--- config.mk ---
export PLATFORM = asap7
export DESIGN_NAME = pipe_add_sub
export DESIGN_NICKNAME = d
export VERILOG_FILES = /design/src/rtl/alu_pkg.sv /design/src/rtl/cla_seg.sv /design/src/rtl/pipe_add_sub.sv
export SDC_FILE = /design/constraint.sdc
export NUM_CORES = 1
export LEC_CHECK = 0
export ABC_AREA = 0
export BUFFER_PORTS_ARGS = -buffer_cell BUFx2_ASAP7_75t_R
export CAP_MARGIN = 40
export CORE_UTILIZATION = 30
export CORNER = TC
export DETAILED_ROUTE_END_ITERATION = 7
export GPL_TIMING_DRIVEN = 0
export PLACE_DENSITY = 0.58
export SLEW_MARGIN = 20
export SYNTH_ARGS = -nofsm -noshare
export SYNTH_HDL_FRONTEND = slang
export SYNTH_SLANG_ARGS = --single-unit
export TNS_END_PERCENT = 10
--- constraint.sdc ---
# times in ps, capacitances in fF
create_clock -name clk -period 480 [get_ports clk]
set_input_delay 72 -clock clk [delete_from_list [all_inputs] [get_ports clk]]
set_output_delay 72 -clock clk [all_outputs]
set_load 3 [all_outputs]
--- src/rtl/alu_pkg.sv ---
// Shared ALU definitions: operation encodings and default adder geometry.
package alu_pkg;

    localparam int WIDTH_DEF = 32;
    localparam int SEG_W_DEF = 8;
    localparam int CLA_GRP_W = 4;

    typedef enum logic [1:0] {
        OP_ADD = 2'b00,
        OP_SUB = 2'b01,
        OP_ADC = 2'b10,
        OP_SBB = 2'b11
    } alu_op_e;

endpackage

--- src/rtl/cla_seg.sv ---
// Combinational SEG_W-bit carry-lookahead segment made of 4-bit lookahead groups;
// group generate/propagate ripple the carry between groups.
module cla_seg
    import alu_pkg::*;
#(
    parameter int SEG_W = SEG_W_DEF
) (
    input  logic [SEG_W-1:0] a,
    input  logic [SEG_W-1:0] b,
    input  logic             cin,
    output logic [SEG_W-1:0] sum,
    output logic             cout
);

    localparam int NGRP = SEG_W / CLA_GRP_W;

    logic [SEG_W-1:0] p_s;
    logic [SEG_W-1:0] g_s;
    logic [SEG_W:0]   c_s;
    logic [NGRP-1:0]  gp_s;
    logic [NGRP-1:0]  gg_s;
    int               base_s;

    // Bit P/G, in-group lookahead carries and group P/G carry chain.
    always_comb begin
        p_s    = a ^ b;
        g_s    = a & b;
        c_s    = '0;
        gp_s   = '0;
        gg_s   = '0;
        base_s = 0;
        c_s[0] = cin;
        for (int grp = 0; grp < NGRP; grp++) begin
            base_s        = grp * CLA_GRP_W;
            gg_s[grp]     = g_s[base_s+3]
                          | (p_s[base_s+3] & g_s[base_s+2])
                          | (p_s[base_s+3] & p_s[base_s+2] & g_s[base_s+1])
                          | (p_s[base_s+3] & p_s[base_s+2] & p_s[base_s+1] & g_s[base_s]);
            gp_s[grp]     = &p_s[base_s +: CLA_GRP_W];
            c_s[base_s+1] = g_s[base_s] | (p_s[base_s] & c_s[base_s]);
            c_s[base_s+2] = g_s[base_s+1]
                          | (p_s[base_s+1] & g_s[base_s])
                          | (p_s[base_s+1] & p_s[base_s] & c_s[base_s]);
            c_s[base_s+3] = g_s[base_s+2]
                          | (p_s[base_s+2] & g_s[base_s+1])
                          | (p_s[base_s+2] & p_s[base_s+1] & g_s[base_s])
                          | (p_s[base_s+2] & p_s[base_s+1] & p_s[base_s] & c_s[base_s]);
            c_s[base_s+4] = gg_s[grp] | (gp_s[grp] & c_s[base_s]);
        end
        sum  = p_s ^ c_s[SEG_W-1:0];
        cout = c_s[SEG_W];
    end

endmodule

--- src/rtl/pipe_add_sub.sv ---
// Pipelined segmented CLA adder/subtractor with valid/ready backpressure.
// Optional saturation on signed overflow when PIPE_ADD_SAT_EN is defined.
module pipe_add_sub
    import alu_pkg::*;
#(
    parameter int WIDTH = WIDTH_DEF,
    parameter int SEG_W = SEG_W_DEF
) (
    input  logic             clk,
    input  logic             reset,
    input  logic             in_valid,
    output logic             in_ready,
    input  logic [1:0]       in_op,
    input  logic [WIDTH-1:0] in_a,
    input  logic [WIDTH-1:0] in_b,
    input  logic             in_carry,
`ifdef PIPE_ADD_SAT_EN
    input  logic             in_sat,
`endif
    output logic             out_valid,
    input  logic             out_ready,
    output logic [WIDTH-1:0] out_sum,
    output logic             out_carry,
    output logic             out_ovf,
    output logic             out_zero
);

    localparam int NSTAGE = WIDTH / SEG_W;

    logic                             stall_s;
    logic [WIDTH-1:0]                 b_eff_s;
    logic                             cin_s;
    logic [NSTAGE-1:0]                v_r;
    logic [NSTAGE-1:0][WIDTH-1:0]     x_r;   // resolved low segments + pending a segments
    logic [NSTAGE-1:0]                c_r;
    logic [NSTAGE-1:0][SEG_W-1:0]     seg_sum_s;
    logic [NSTAGE-1:0]                seg_cout_s;
    logic [NSTAGE-1:0][WIDTH-1:0]     nx_s;
    logic [WIDTH-1:0]                 fin_sum_s;
    logic                             fin_ovf_s;
    logic                             a_msb_s;
    logic                             b_msb_s;
    logic                             out_valid_r;
    logic [WIDTH-1:0]                 out_sum_r;
    logic                             out_carry_r;
    logic                             out_ovf_r;

    assign stall_s   = out_valid_r & ~out_ready;
    assign in_ready  = ~stall_s;
    assign out_valid = out_valid_r;
    assign out_sum   = out_sum_r;
    assign out_carry = out_carry_r;
    assign out_ovf   = out_ovf_r;
    assign out_zero  = out_valid_r & (out_sum_r == {WIDTH{1'b0}});

    // Operand conditioning: subtraction is a + ~b + cin.
    always_comb begin
        b_eff_s = in_b;
        cin_s   = 1'b0;
        case (alu_op_e'(in_op))
            OP_ADD:  begin b_eff_s = in_b;  cin_s = 1'b0;     end
            OP_SUB:  begin b_eff_s = ~in_b; cin_s = 1'b1;     end
            OP_ADC:  begin b_eff_s = in_b;  cin_s = in_carry; end
            OP_SBB:  begin b_eff_s = ~in_b; cin_s = in_carry; end
            default: begin b_eff_s = in_b;  cin_s = 1'b0;     end
        endcase
    end

    // b skew registers shrink by one segment per stage as segments resolve.
    for (genvar k = 0; k < NSTAGE; k++) begin : g_stg
        localparam int BW = WIDTH - k * SEG_W;
        logic [BW-1:0] b_r;

        if (k == 0) begin : g_first
            // Capture the conditioned b operand at accept.
            always_ff @(posedge clk) begin
                if (reset) begin
                    b_r <= '0;
                end else if (!stall_s) begin
                    b_r <= b_eff_s;
                end
            end
        end else begin : g_next
            // Forward the still-unresolved b segments.
            always_ff @(posedge clk) begin
                if (reset) begin
                    b_r <= '0;
                end else if (!stall_s) begin
                    b_r <= g_stg[k-1].b_r[BW+SEG_W-1:SEG_W];
                end
            end
        end

        cla_seg #(.SEG_W(SEG_W)) u_cla (
            .a    (x_r[k][k*SEG_W +: SEG_W]),
            .b    (b_r[SEG_W-1:0]),
            .cin  (c_r[k]),
            .sum  (seg_sum_s[k]),
            .cout (seg_cout_s[k])
        );
    end

    // Splice each stage's freshly resolved segment into its result vector.
    always_comb begin
        nx_s = x_r;
        for (int k = 0; k < NSTAGE; k++) begin
            nx_s[k][k*SEG_W +: SEG_W] = seg_sum_s[k];
        end
    end

`ifdef PIPE_ADD_SAT_EN
    logic [NSTAGE-1:0] sat_r;

    // Saturation request travels with its beat.
    always_ff @(posedge clk) begin
        if (reset) begin
            sat_r <= '0;
        end else if (!stall_s) begin
            sat_r <= {sat_r[NSTAGE-2:0], in_sat};
        end
    end
`endif

    // Final stage: operand sign bits are still in the skew registers here.
    always_comb begin
        a_msb_s   = x_r[NSTAGE-1][WIDTH-1];
        b_msb_s   = g_stg[NSTAGE-1].b_r[SEG_W-1];
        fin_ovf_s = (a_msb_s == b_msb_s) & (nx_s[NSTAGE-1][WIDTH-1] != a_msb_s);
        fin_sum_s = nx_s[NSTAGE-1];
`ifdef PIPE_ADD_SAT_EN
        if (sat_r[NSTAGE-1] && fin_ovf_s) begin
            fin_sum_s          = {WIDTH{~a_msb_s}};
            fin_sum_s[WIDTH-1] = a_msb_s;
        end else begin
            fin_sum_s = nx_s[NSTAGE-1];
        end
`endif
    end

    // Pipeline advance: every stage and the output register hold together on stall.
    always_ff @(posedge clk) begin
        if (reset) begin
            v_r         <= '0;
            x_r         <= '0;
            c_r         <= '0;
            out_valid_r <= 1'b0;
            out_sum_r   <= '0;
            out_carry_r <= 1'b0;
            out_ovf_r   <= 1'b0;
        end else if (!stall_s) begin
            v_r[0] <= in_valid;
            x_r[0] <= in_a;
            c_r[0] <= cin_s;
            for (int k = 1; k < NSTAGE; k++) begin
                v_r[k] <= v_r[k-1];
                x_r[k] <= nx_s[k-1];
                c_r[k] <= seg_cout_s[k-1];
            end
            out_valid_r <= v_r[NSTAGE-1];
            out_sum_r   <= fin_sum_s;
            out_carry_r <= seg_cout_s[NSTAGE-1];
            out_ovf_r   <= fin_ovf_s;
        end
    end

endmodule

# == Word-level counts from Yosys, hierarchy flattened ==
# Cells that the tools add are included.
# word_totals
word_cells,252
inputBits,71
regBits,251
out_inout_bits,37
# classes
n_bitwise,218
eq_ne,5
n_reduce_logical,13
n_mux,2
# ops
operator,count
AND 1 bit,123
OR 1 bit,80
one-hot mux 32 bit (2 select lines),1
XOR 8 bit,8
AND 8 bit,4
logical NOT 32 bit,1
NOT 32 bit,1
AND reduction 4 bit,8
OR reduction 2 bit,3
equality test 2 bit (second input constant),2
one-hot mux 1 bit (3 select lines),1
equality test 2 x 1 -> 1 bit (second input constant),1
logical NOT 2 bit,1
NOT 1 bit,2
equality test 1 bit,1
!= test 1 bit,1

# == Longest topological paths before layout ==
# Gate-level depths: netlist of the first run.
# logic_depth
ltp_word,11
ltp_mapped,8
depth_no_buf,8

# == Cells and area by module ==
# From an unflattened synthesis of the first run, not the netlist that was laid out.
# unflattened
hier_cells,1173
area_unflattened_um2,161.984
# by_module_without_submodules
module,area_each_um2,cells_per_inst,n_inst,seq_area_each_um2
pipe_add_sub,145.654,1041,1,73.192
cla_seg,4.082,33,4,0.000

# == Worst setup path after synthesis of the first run ==
# OpenSTA, ideal clock, no wires.
# synth_path
kind,register to output
startpoint,"register out_sum_r[27], in the netlist out_sum[27]"
endpoint,output out_zero
path_buffers,0
path_slack_ps,177.4
t_arrival_ps,230.6
stages_incl_launch_ff,6
required_time_ps,408.0
path_cell_list,DFFHQNx1 > AND4x1 > AND5x1 > AND4x1 > AND4x1 > AND4x1
# synth_via
elab_chain_len,2
# synth_rtl
item,line,rtl
start: declaration,pipe_add_sub.sv:44,logic [WIDTH-1:0] out_sum_r;
start signal: assignment,pipe_add_sub.sv:160,out_sum_r <= fin_sum_s;
logical NOT 32 bit,pipe_add_sub.sv:54,assign out_zero = out_valid_r & (out_sum_r == {WIDTH{1'b0}});
AND 1 bit,pipe_add_sub.sv:54,
end: declaration,pipe_add_sub.sv:25,output logic out_zero
# Every way passes these cells.

# == Worst setup path after layout of the first run ==
# layout_path
startpoint,"register out_valid_r, in the netlist out_valid"
endpoint,output in_ready
# layout_via
elab_chain_len,2
# layout_rtl
item,line,rtl
start: declaration,pipe_add_sub.sv:43,logic out_valid_r;
start signal: assignment,pipe_add_sub.sv:159,out_valid_r <= v_r[NSTAGE-1];
AND 1 bit,pipe_add_sub.sv:48,assign stall_s = out_valid_r & ~out_ready;
NOT 1 bit,pipe_add_sub.sv:49,assign in_ready = ~stall_s;
end: declaration,pipe_add_sub.sv:12,"output logic in_ready,"
# Every way passes these cells.

==> results.yml, run 1 <==
yosys:
  synth-async-reset-ratio_pct: 0
  avgSynthCellArea_sq_um: 0.140
  syn_area_sq_um: 162
  synth_comb_area_leader: "compound AO/OA/AOI/OAI gates"
  synth_fa_ha_area_share_pct: 2.90
  synth_compound_area_share_pct: 20.0
  ys_ff_latch: 251
  ys_seq_area_share_pct: 45.3
  synth_warnings: 1
  synth.largest_area_cell: "DFFHQNx1"
  yosysUniqueCellTypes: 29
  syn-num-nets: 1235
  synth.top_cells.by_area: "DFFHQNx1 45%, OA211x2 17%, NAND2x1 11%"
  synthXorXnorAreaFrac_pct: 7.67
  synth_simple_gate_area_share_pct: 16.8
  yosysTopAreaCellShare_pct: 45.3
  yosys_most_used_dff: "DFFHQNx1"
  synth_cells: 1152
sta:
  slew_viol_final: 0
  grt_setup_unrepaired: "false"
  finalSetupTns_ps: 0
  tightest_slew_ps: 84.8
  finalCritPeriodShare_pct: 87.9
  hold_violations: 0
  min_period_ps: 422
  fin_ws_ps: 57.9
  max_freq_mhz: 2370
  slew_headroom_pct: 73.5
  skew_ps: 7.37
  setup_viol: 0
  hold_slack_ps: 21.0
critical_path:
  startpoint_type: "register"
  cp.required_ps: 408
  worstSetupEndpointType: "output pin"
  cp.arrival_ps: 350
  worstSetupPathType: "register to output pin"
  path_max_fanout: 10
drt:
  drt-vias-per-instance: 7.23
  drt_iter0_drc: 224
  wl_m3_mm: 1.59
  vias: 10485
  route.detailed.drc: 0
  wl_m2_mm: 1.74
  ant_nets: 0
  dr_wl_m4_microns: 265
  wirelength_mm: 3.66
  drt-pass1-iter-count: 4
  detail_route.wl_per_cell_microns: 2.52
cts:
  cts.sinks: 251
  clock_path_buffers: 3
  htreeDepth: 1
  postCtsHoldBufs: 0
  insertion_delay_ps: 83
  cts_resized: 0
  clk_pin_slew_ps: 18
  cts_tree: "done"
  cts_buffers: 15
  cts_root_buffer: "BUFx8"
  postCtsSetupRepairBufs: 0
die:
  dieWidth_microns: 25.2
  dieArea_sq_um: 636
  die_h_microns: 25.2
  io_pins: 108
  initial_core_util_pct: 30.4
  rows: 85
  coreArea_sq_um: 532
flow_run:
  drv_cap: 0
finish:
  areaGrowthSynthToFinish_pct: 11.2
  fill_cells: 2463
  fin_util_pct: 33.8
  antennaDiodeCount: 0
  regArea_sq_um: 73.2
  mostFrequentLayoutCells: "251 x DFFHQNx1, 232 x OA211x2, 207 x NAND2x1"
  final_nets: 1358
  drive_above_1_share_pct: 47.5
  multiInputGateArea_sq_um: 76.6
  layout_commonest_cell: "DFFHQNx1"
min_path:
  min_path_type: "input port to register"
global_routing:
  grt_pass1_vias: 9243
  grt_max_degree: 25
  grt_pass1_wl_mm: 5.42
  grtUsageTotal_pct: 6.80
  overflow: 0
place:
  place_ws_ps: 119
  gp_congestion: 0.551
  io_buffers: 106
  hpwl_mm: 2.87
pwr:
  p_per_area_mw_per_mm2: 7290
  power_mw: 1.31
  vdd_drop_max_v: 0.00306
  p_leak_nw: 167
status:
  outcome: "complete, no violations"
[sequential cells by signal, indices dropped and copies added (netlist names), 4 cells and up]
name and count:
v_r 4, out_sum 32, c_r 4, g_stg.b_r 80
x_r 31, nx_s 72, fin_sum_s 24
[critical path: stages (launching register included)]
cell,delay [ps]
DFFHQNx1,58
NOR2x1,19
INVx1,42
BUFx2,52
BUFx2,53
BUFx2,36
[Yosys cell counts (all sizes together) (3+ instances only)]
library cell,instances
AOI211,3
OA22,3
DFFHQN,251
BUF,87
FA,12
OA21,11
OR4,8
MAJ,17
NAND2,207
XNOR2,56
XOR2,21
AND2,24
AOI21,7
AO21,16
AND3,5
INV,125
OR3,12
NOR2,9
OA211,232
AND4,9
OR2,29
[path summary, 6_finish.rpt]
path                                start   endpoint  slack, ps  cells past startpoint
worst max register to register     c_r[0]   nx_s[37]        170                      8
worst min register to register     v_r[3]  out_valid         58                      1
worst min-delay path             in_a[31]   nx_s[31]         21                      2
worst max-delay path            out_valid   in_ready         58                      5
[kinds of logic after synthesis]
| family | Yosys count |
|---|---|
| buf+inv | 212 |
| simple gates | 306 |
| xor+xnor | 77 |
| compound gates | 277 |
| fa+ha+maj | 29 |
| flops | 251 |
[layer usage]
metal | vias up | track usage [%] | part of all wire, %
M3 | 468 | 12.5 | 44
M1 | 4064 | - | -
M7 | - | 0 | 0
M6 | 0 | 0 | 0
M5 | 0 | 1.05 | 1.7
M2 | 5905 | 18.2 | 47
M4 | 48 | 1.53 | 7.2
[power breakdown]
group	leakage [nW]	switching, mW	internal [mW]
registers	56.2	0.0312	0.669
logic	103	0.0720	0.0974
clock network	8.26	0.212	0.229
[final cells by class]
type / instances / share of cell area, %
Multi-Input combinational cell: 689 / 42.6
Sequential cell: 251 / 40.7
Timing Repair Buffer: 106 / 4.30
Buffer: 87 / 3.57
Inverter: 125 / 3.04
Clock buffer: 20 / 2.89
Tap cell: 170 / 2.76
Clock inverter: 3 / 0.138
[per-stage QoR]
| stage | std cells | cell area, sq um |
|---|---|---|
| after floorplan | 1152 | 162 |
| after global placement | 1428 | 174 |
| after detailed placement | 1428 | 174 |
| after CTS | 1451 | 180 |
| after global routing | 1451 | 180 |
| final | 1451 | 180 |
Power figures use the tool's default switching activity.
==> run 2, diff against run 1 <==
- REMOVE_ABC_BUFFERS: unset -> 1
==> run 2 against run 1 <==
  * Routed wire length is 23% lower
  * Sequential power hardly changed
  * Total power is 4.8% higher
  * Combinational power is 4% lower
  * Critical path type unchanged
  * Worst setup slack worse by 28 ps
  * Final cell count is 3.2% lower
  * Cell area is 1.2% higher
  * Register-to-register slack worse by 97 ps
  * Count of clock-buffer cells in the layout is 3 higher
==> results.yml, run 2 (same netlist as run 1, synthesis figures left out) <==
status:
  outcome: "complete, no violations"
drt:
  drt-vias-per-instance: 6.82
  ant_nets: 0
  vias: 9575
  drt_iter0_drc: 256
  wirelength_mm: 2.81
  drt-pass1-iter-count: 4
  detail_route.wl_per_cell_microns: 2.00
  route.detailed.drc: 0
critical_path:
  r2r-end: "nx_s[77]"
  startpoint_type: "register"
  cpMostUsedCell: "BUFx24"
  cp.arrival_ps: 378
  max_stage_delay_ps: 68
  crit_chain: "NOR2x2 > BUFx6f > INVx4 > BUFx24 > BUFx24 > BUFx2"
  worstSetupEndpoint: "in_ready"
  cp.required_ps: 408
  critPathSlowestCell: "DFFHQNx1"
  reg2reg_slack_ps: 73
  worstSetupStartpoint: "out_valid"
  path_max_fanout: 49
  worstSetupEndpointType: "output pin"
  rr_worst_depth: 13
  worstSetupPathType: "register to output pin"
  rr_startpoint: "out_valid"
place:
  dp_cells: 1374
  place_area_sq_um: 175
  gp_congestion: 0.526
  place_ws_ps: 28.6
  hpwl_mm: 1.91
  io_buffers: 107
finish:
  antennaDiodeCount: 0
  drive_above_1_share_pct: 45.7
  layout_commonest_cell: "DFFHQNx1"
  mostFrequentLayoutCells: "251 x DFFHQNx1, 232 x OA211x2, 207 x NAND2x1"
  design_area_sq_um: 182
  regMostFlops: "g_stg.b_r"
  areaGrowthSynthToFinish_pct: 12.6
  largest_reg_flops: 80
  final_nets: 1308
  instances_no_fill: 1404
pwr:
  vdd_drop_max_v: 0.00226
  p_per_area_mw_per_mm2: 7540
  p_leak_nw: 178
sta:
  finalSetupTns_ps: 0
  tightest_slew_ps: 204
  hold_slack_ps: 16.4
  setup_viol: 0
  min_period_ps: 450
  slew_headroom_pct: 36.4
  fin_ws_ps: 30.3
  max_freq_mhz: 2220
  slew_viol_final: 0
  skew_ps: 6.94
  hold_violations: 0
  grt_setup_unrepaired: "false"
  finalCritPeriodShare_pct: 93.7
die:
  io_pins: 108
  rows: 85
  dieWidth_microns: 25.2
  coreArea_sq_um: 532
  initial_core_util_pct: 30.4
  die_h_microns: 25.2
  dieArea_sq_um: 636
cts:
  postCtsHoldBufs: 0
  clock_path_buffers: 3
  clk_pin_slew_ps: 17
  cts_buffers: 16
  cts.sinks: 251
  cts_root_buffer: "BUFx8"
  htreeDepth: 1
  cts_tree: "done"
  insertion_delay_ps: 86
min_path:
  min_path_type: "input port to register"
flow_run:
  drv_cap: 0
global_routing:
  overflow: 0
  grtUsageTotal_pct: 5.30
  grt_max_degree: 70
  grt_pass1_wl_mm: 4.50
  grt_pass1_vias: 8927
[run 2: cell types whose count changed in the layout (fill, tap and decap cells not counted), sizes merged]
cell     before  now
BUF         213  165
CKINVDC       0    1
[run 2: per-layer routing]
metal | global-route usage, % | wire [microns] | up-vias
M7 | 0 | 0 | -
M6 | 0 | 0 | 0
M4 | 1.80 | 186 | 83
M3 | 10.1 | 1290 | 298
M2 | 12.8 | 1240 | 5227
M1 | - | - | 3967
M5 | 1.20 | 93 | 0
[run 2: how the worst min path moves through the flow]
| stage | cells past startpoint | startpoint | endpoint | slack (ps) |
|---|---|---|---|---|
| after floorplan | 1 | v_r[3] | out_valid | 53 |
| final | 2 | in_a[5] | x_r[5] | 16 |
| after global placement | 1 | v_r[3] | out_valid | 56 |
| after CTS | 2 | in_a[19] | nx_s[19] | 12 |
| after detailed placement | 1 | v_r[3] | out_valid | 56 |
| after global routing | 2 | in_a[5] | x_r[5] | 9 |
[run 2: cell type report]
type / instances / area (sq um)
fillers: 2395 / 350
multi-input cells: 689 / 76.6
flip-flops and latches: 251 / 73.2
repair buffers: 142 / 14.7
clock buffers: 23 / 6.40
inverters: 125 / 5.55
well taps: 170 / 4.96
clock inverters: 4 / 0.569
[run 2: repair_timing]
action / in CTS / in global routing
endpoints found under the hold margin: 0 / 0
cloned: 0 / 0
pin swaps: 0 / 1
setup endpoints to repair: 1 / 1
resized for setup: 1 / 0
setup buffers: 0 / 3
[run 2: where the power goes]
part	switching, mW	leakage, nW	total, mW	internal, mW
logic	0.0648	111	0.164	0.0991
registers	0.0284	56.2	0.698	0.670
clock network	0.225	10.4	0.511	0.285
total	0.319	178	1.37	1.05
[run 2: worst max-delay path, delay by kind of cell (launching register included)]
family / cells / cell delay (ps)
buffers and inverters: 5 / 175
and+or+nand+nor: 1 / 24
DFF: 1 / 68
[run 2: stage by stage]
step	power (mW)	utilization [%]
3_3_place_gp	0.902	31.6
5_1_grt	1.41	34.2
6_report	1.37	34.2
2_1_floorplan	0.862	-
3_5_place_dp	0.884	32.9
4_1_cts	1.39	34.2
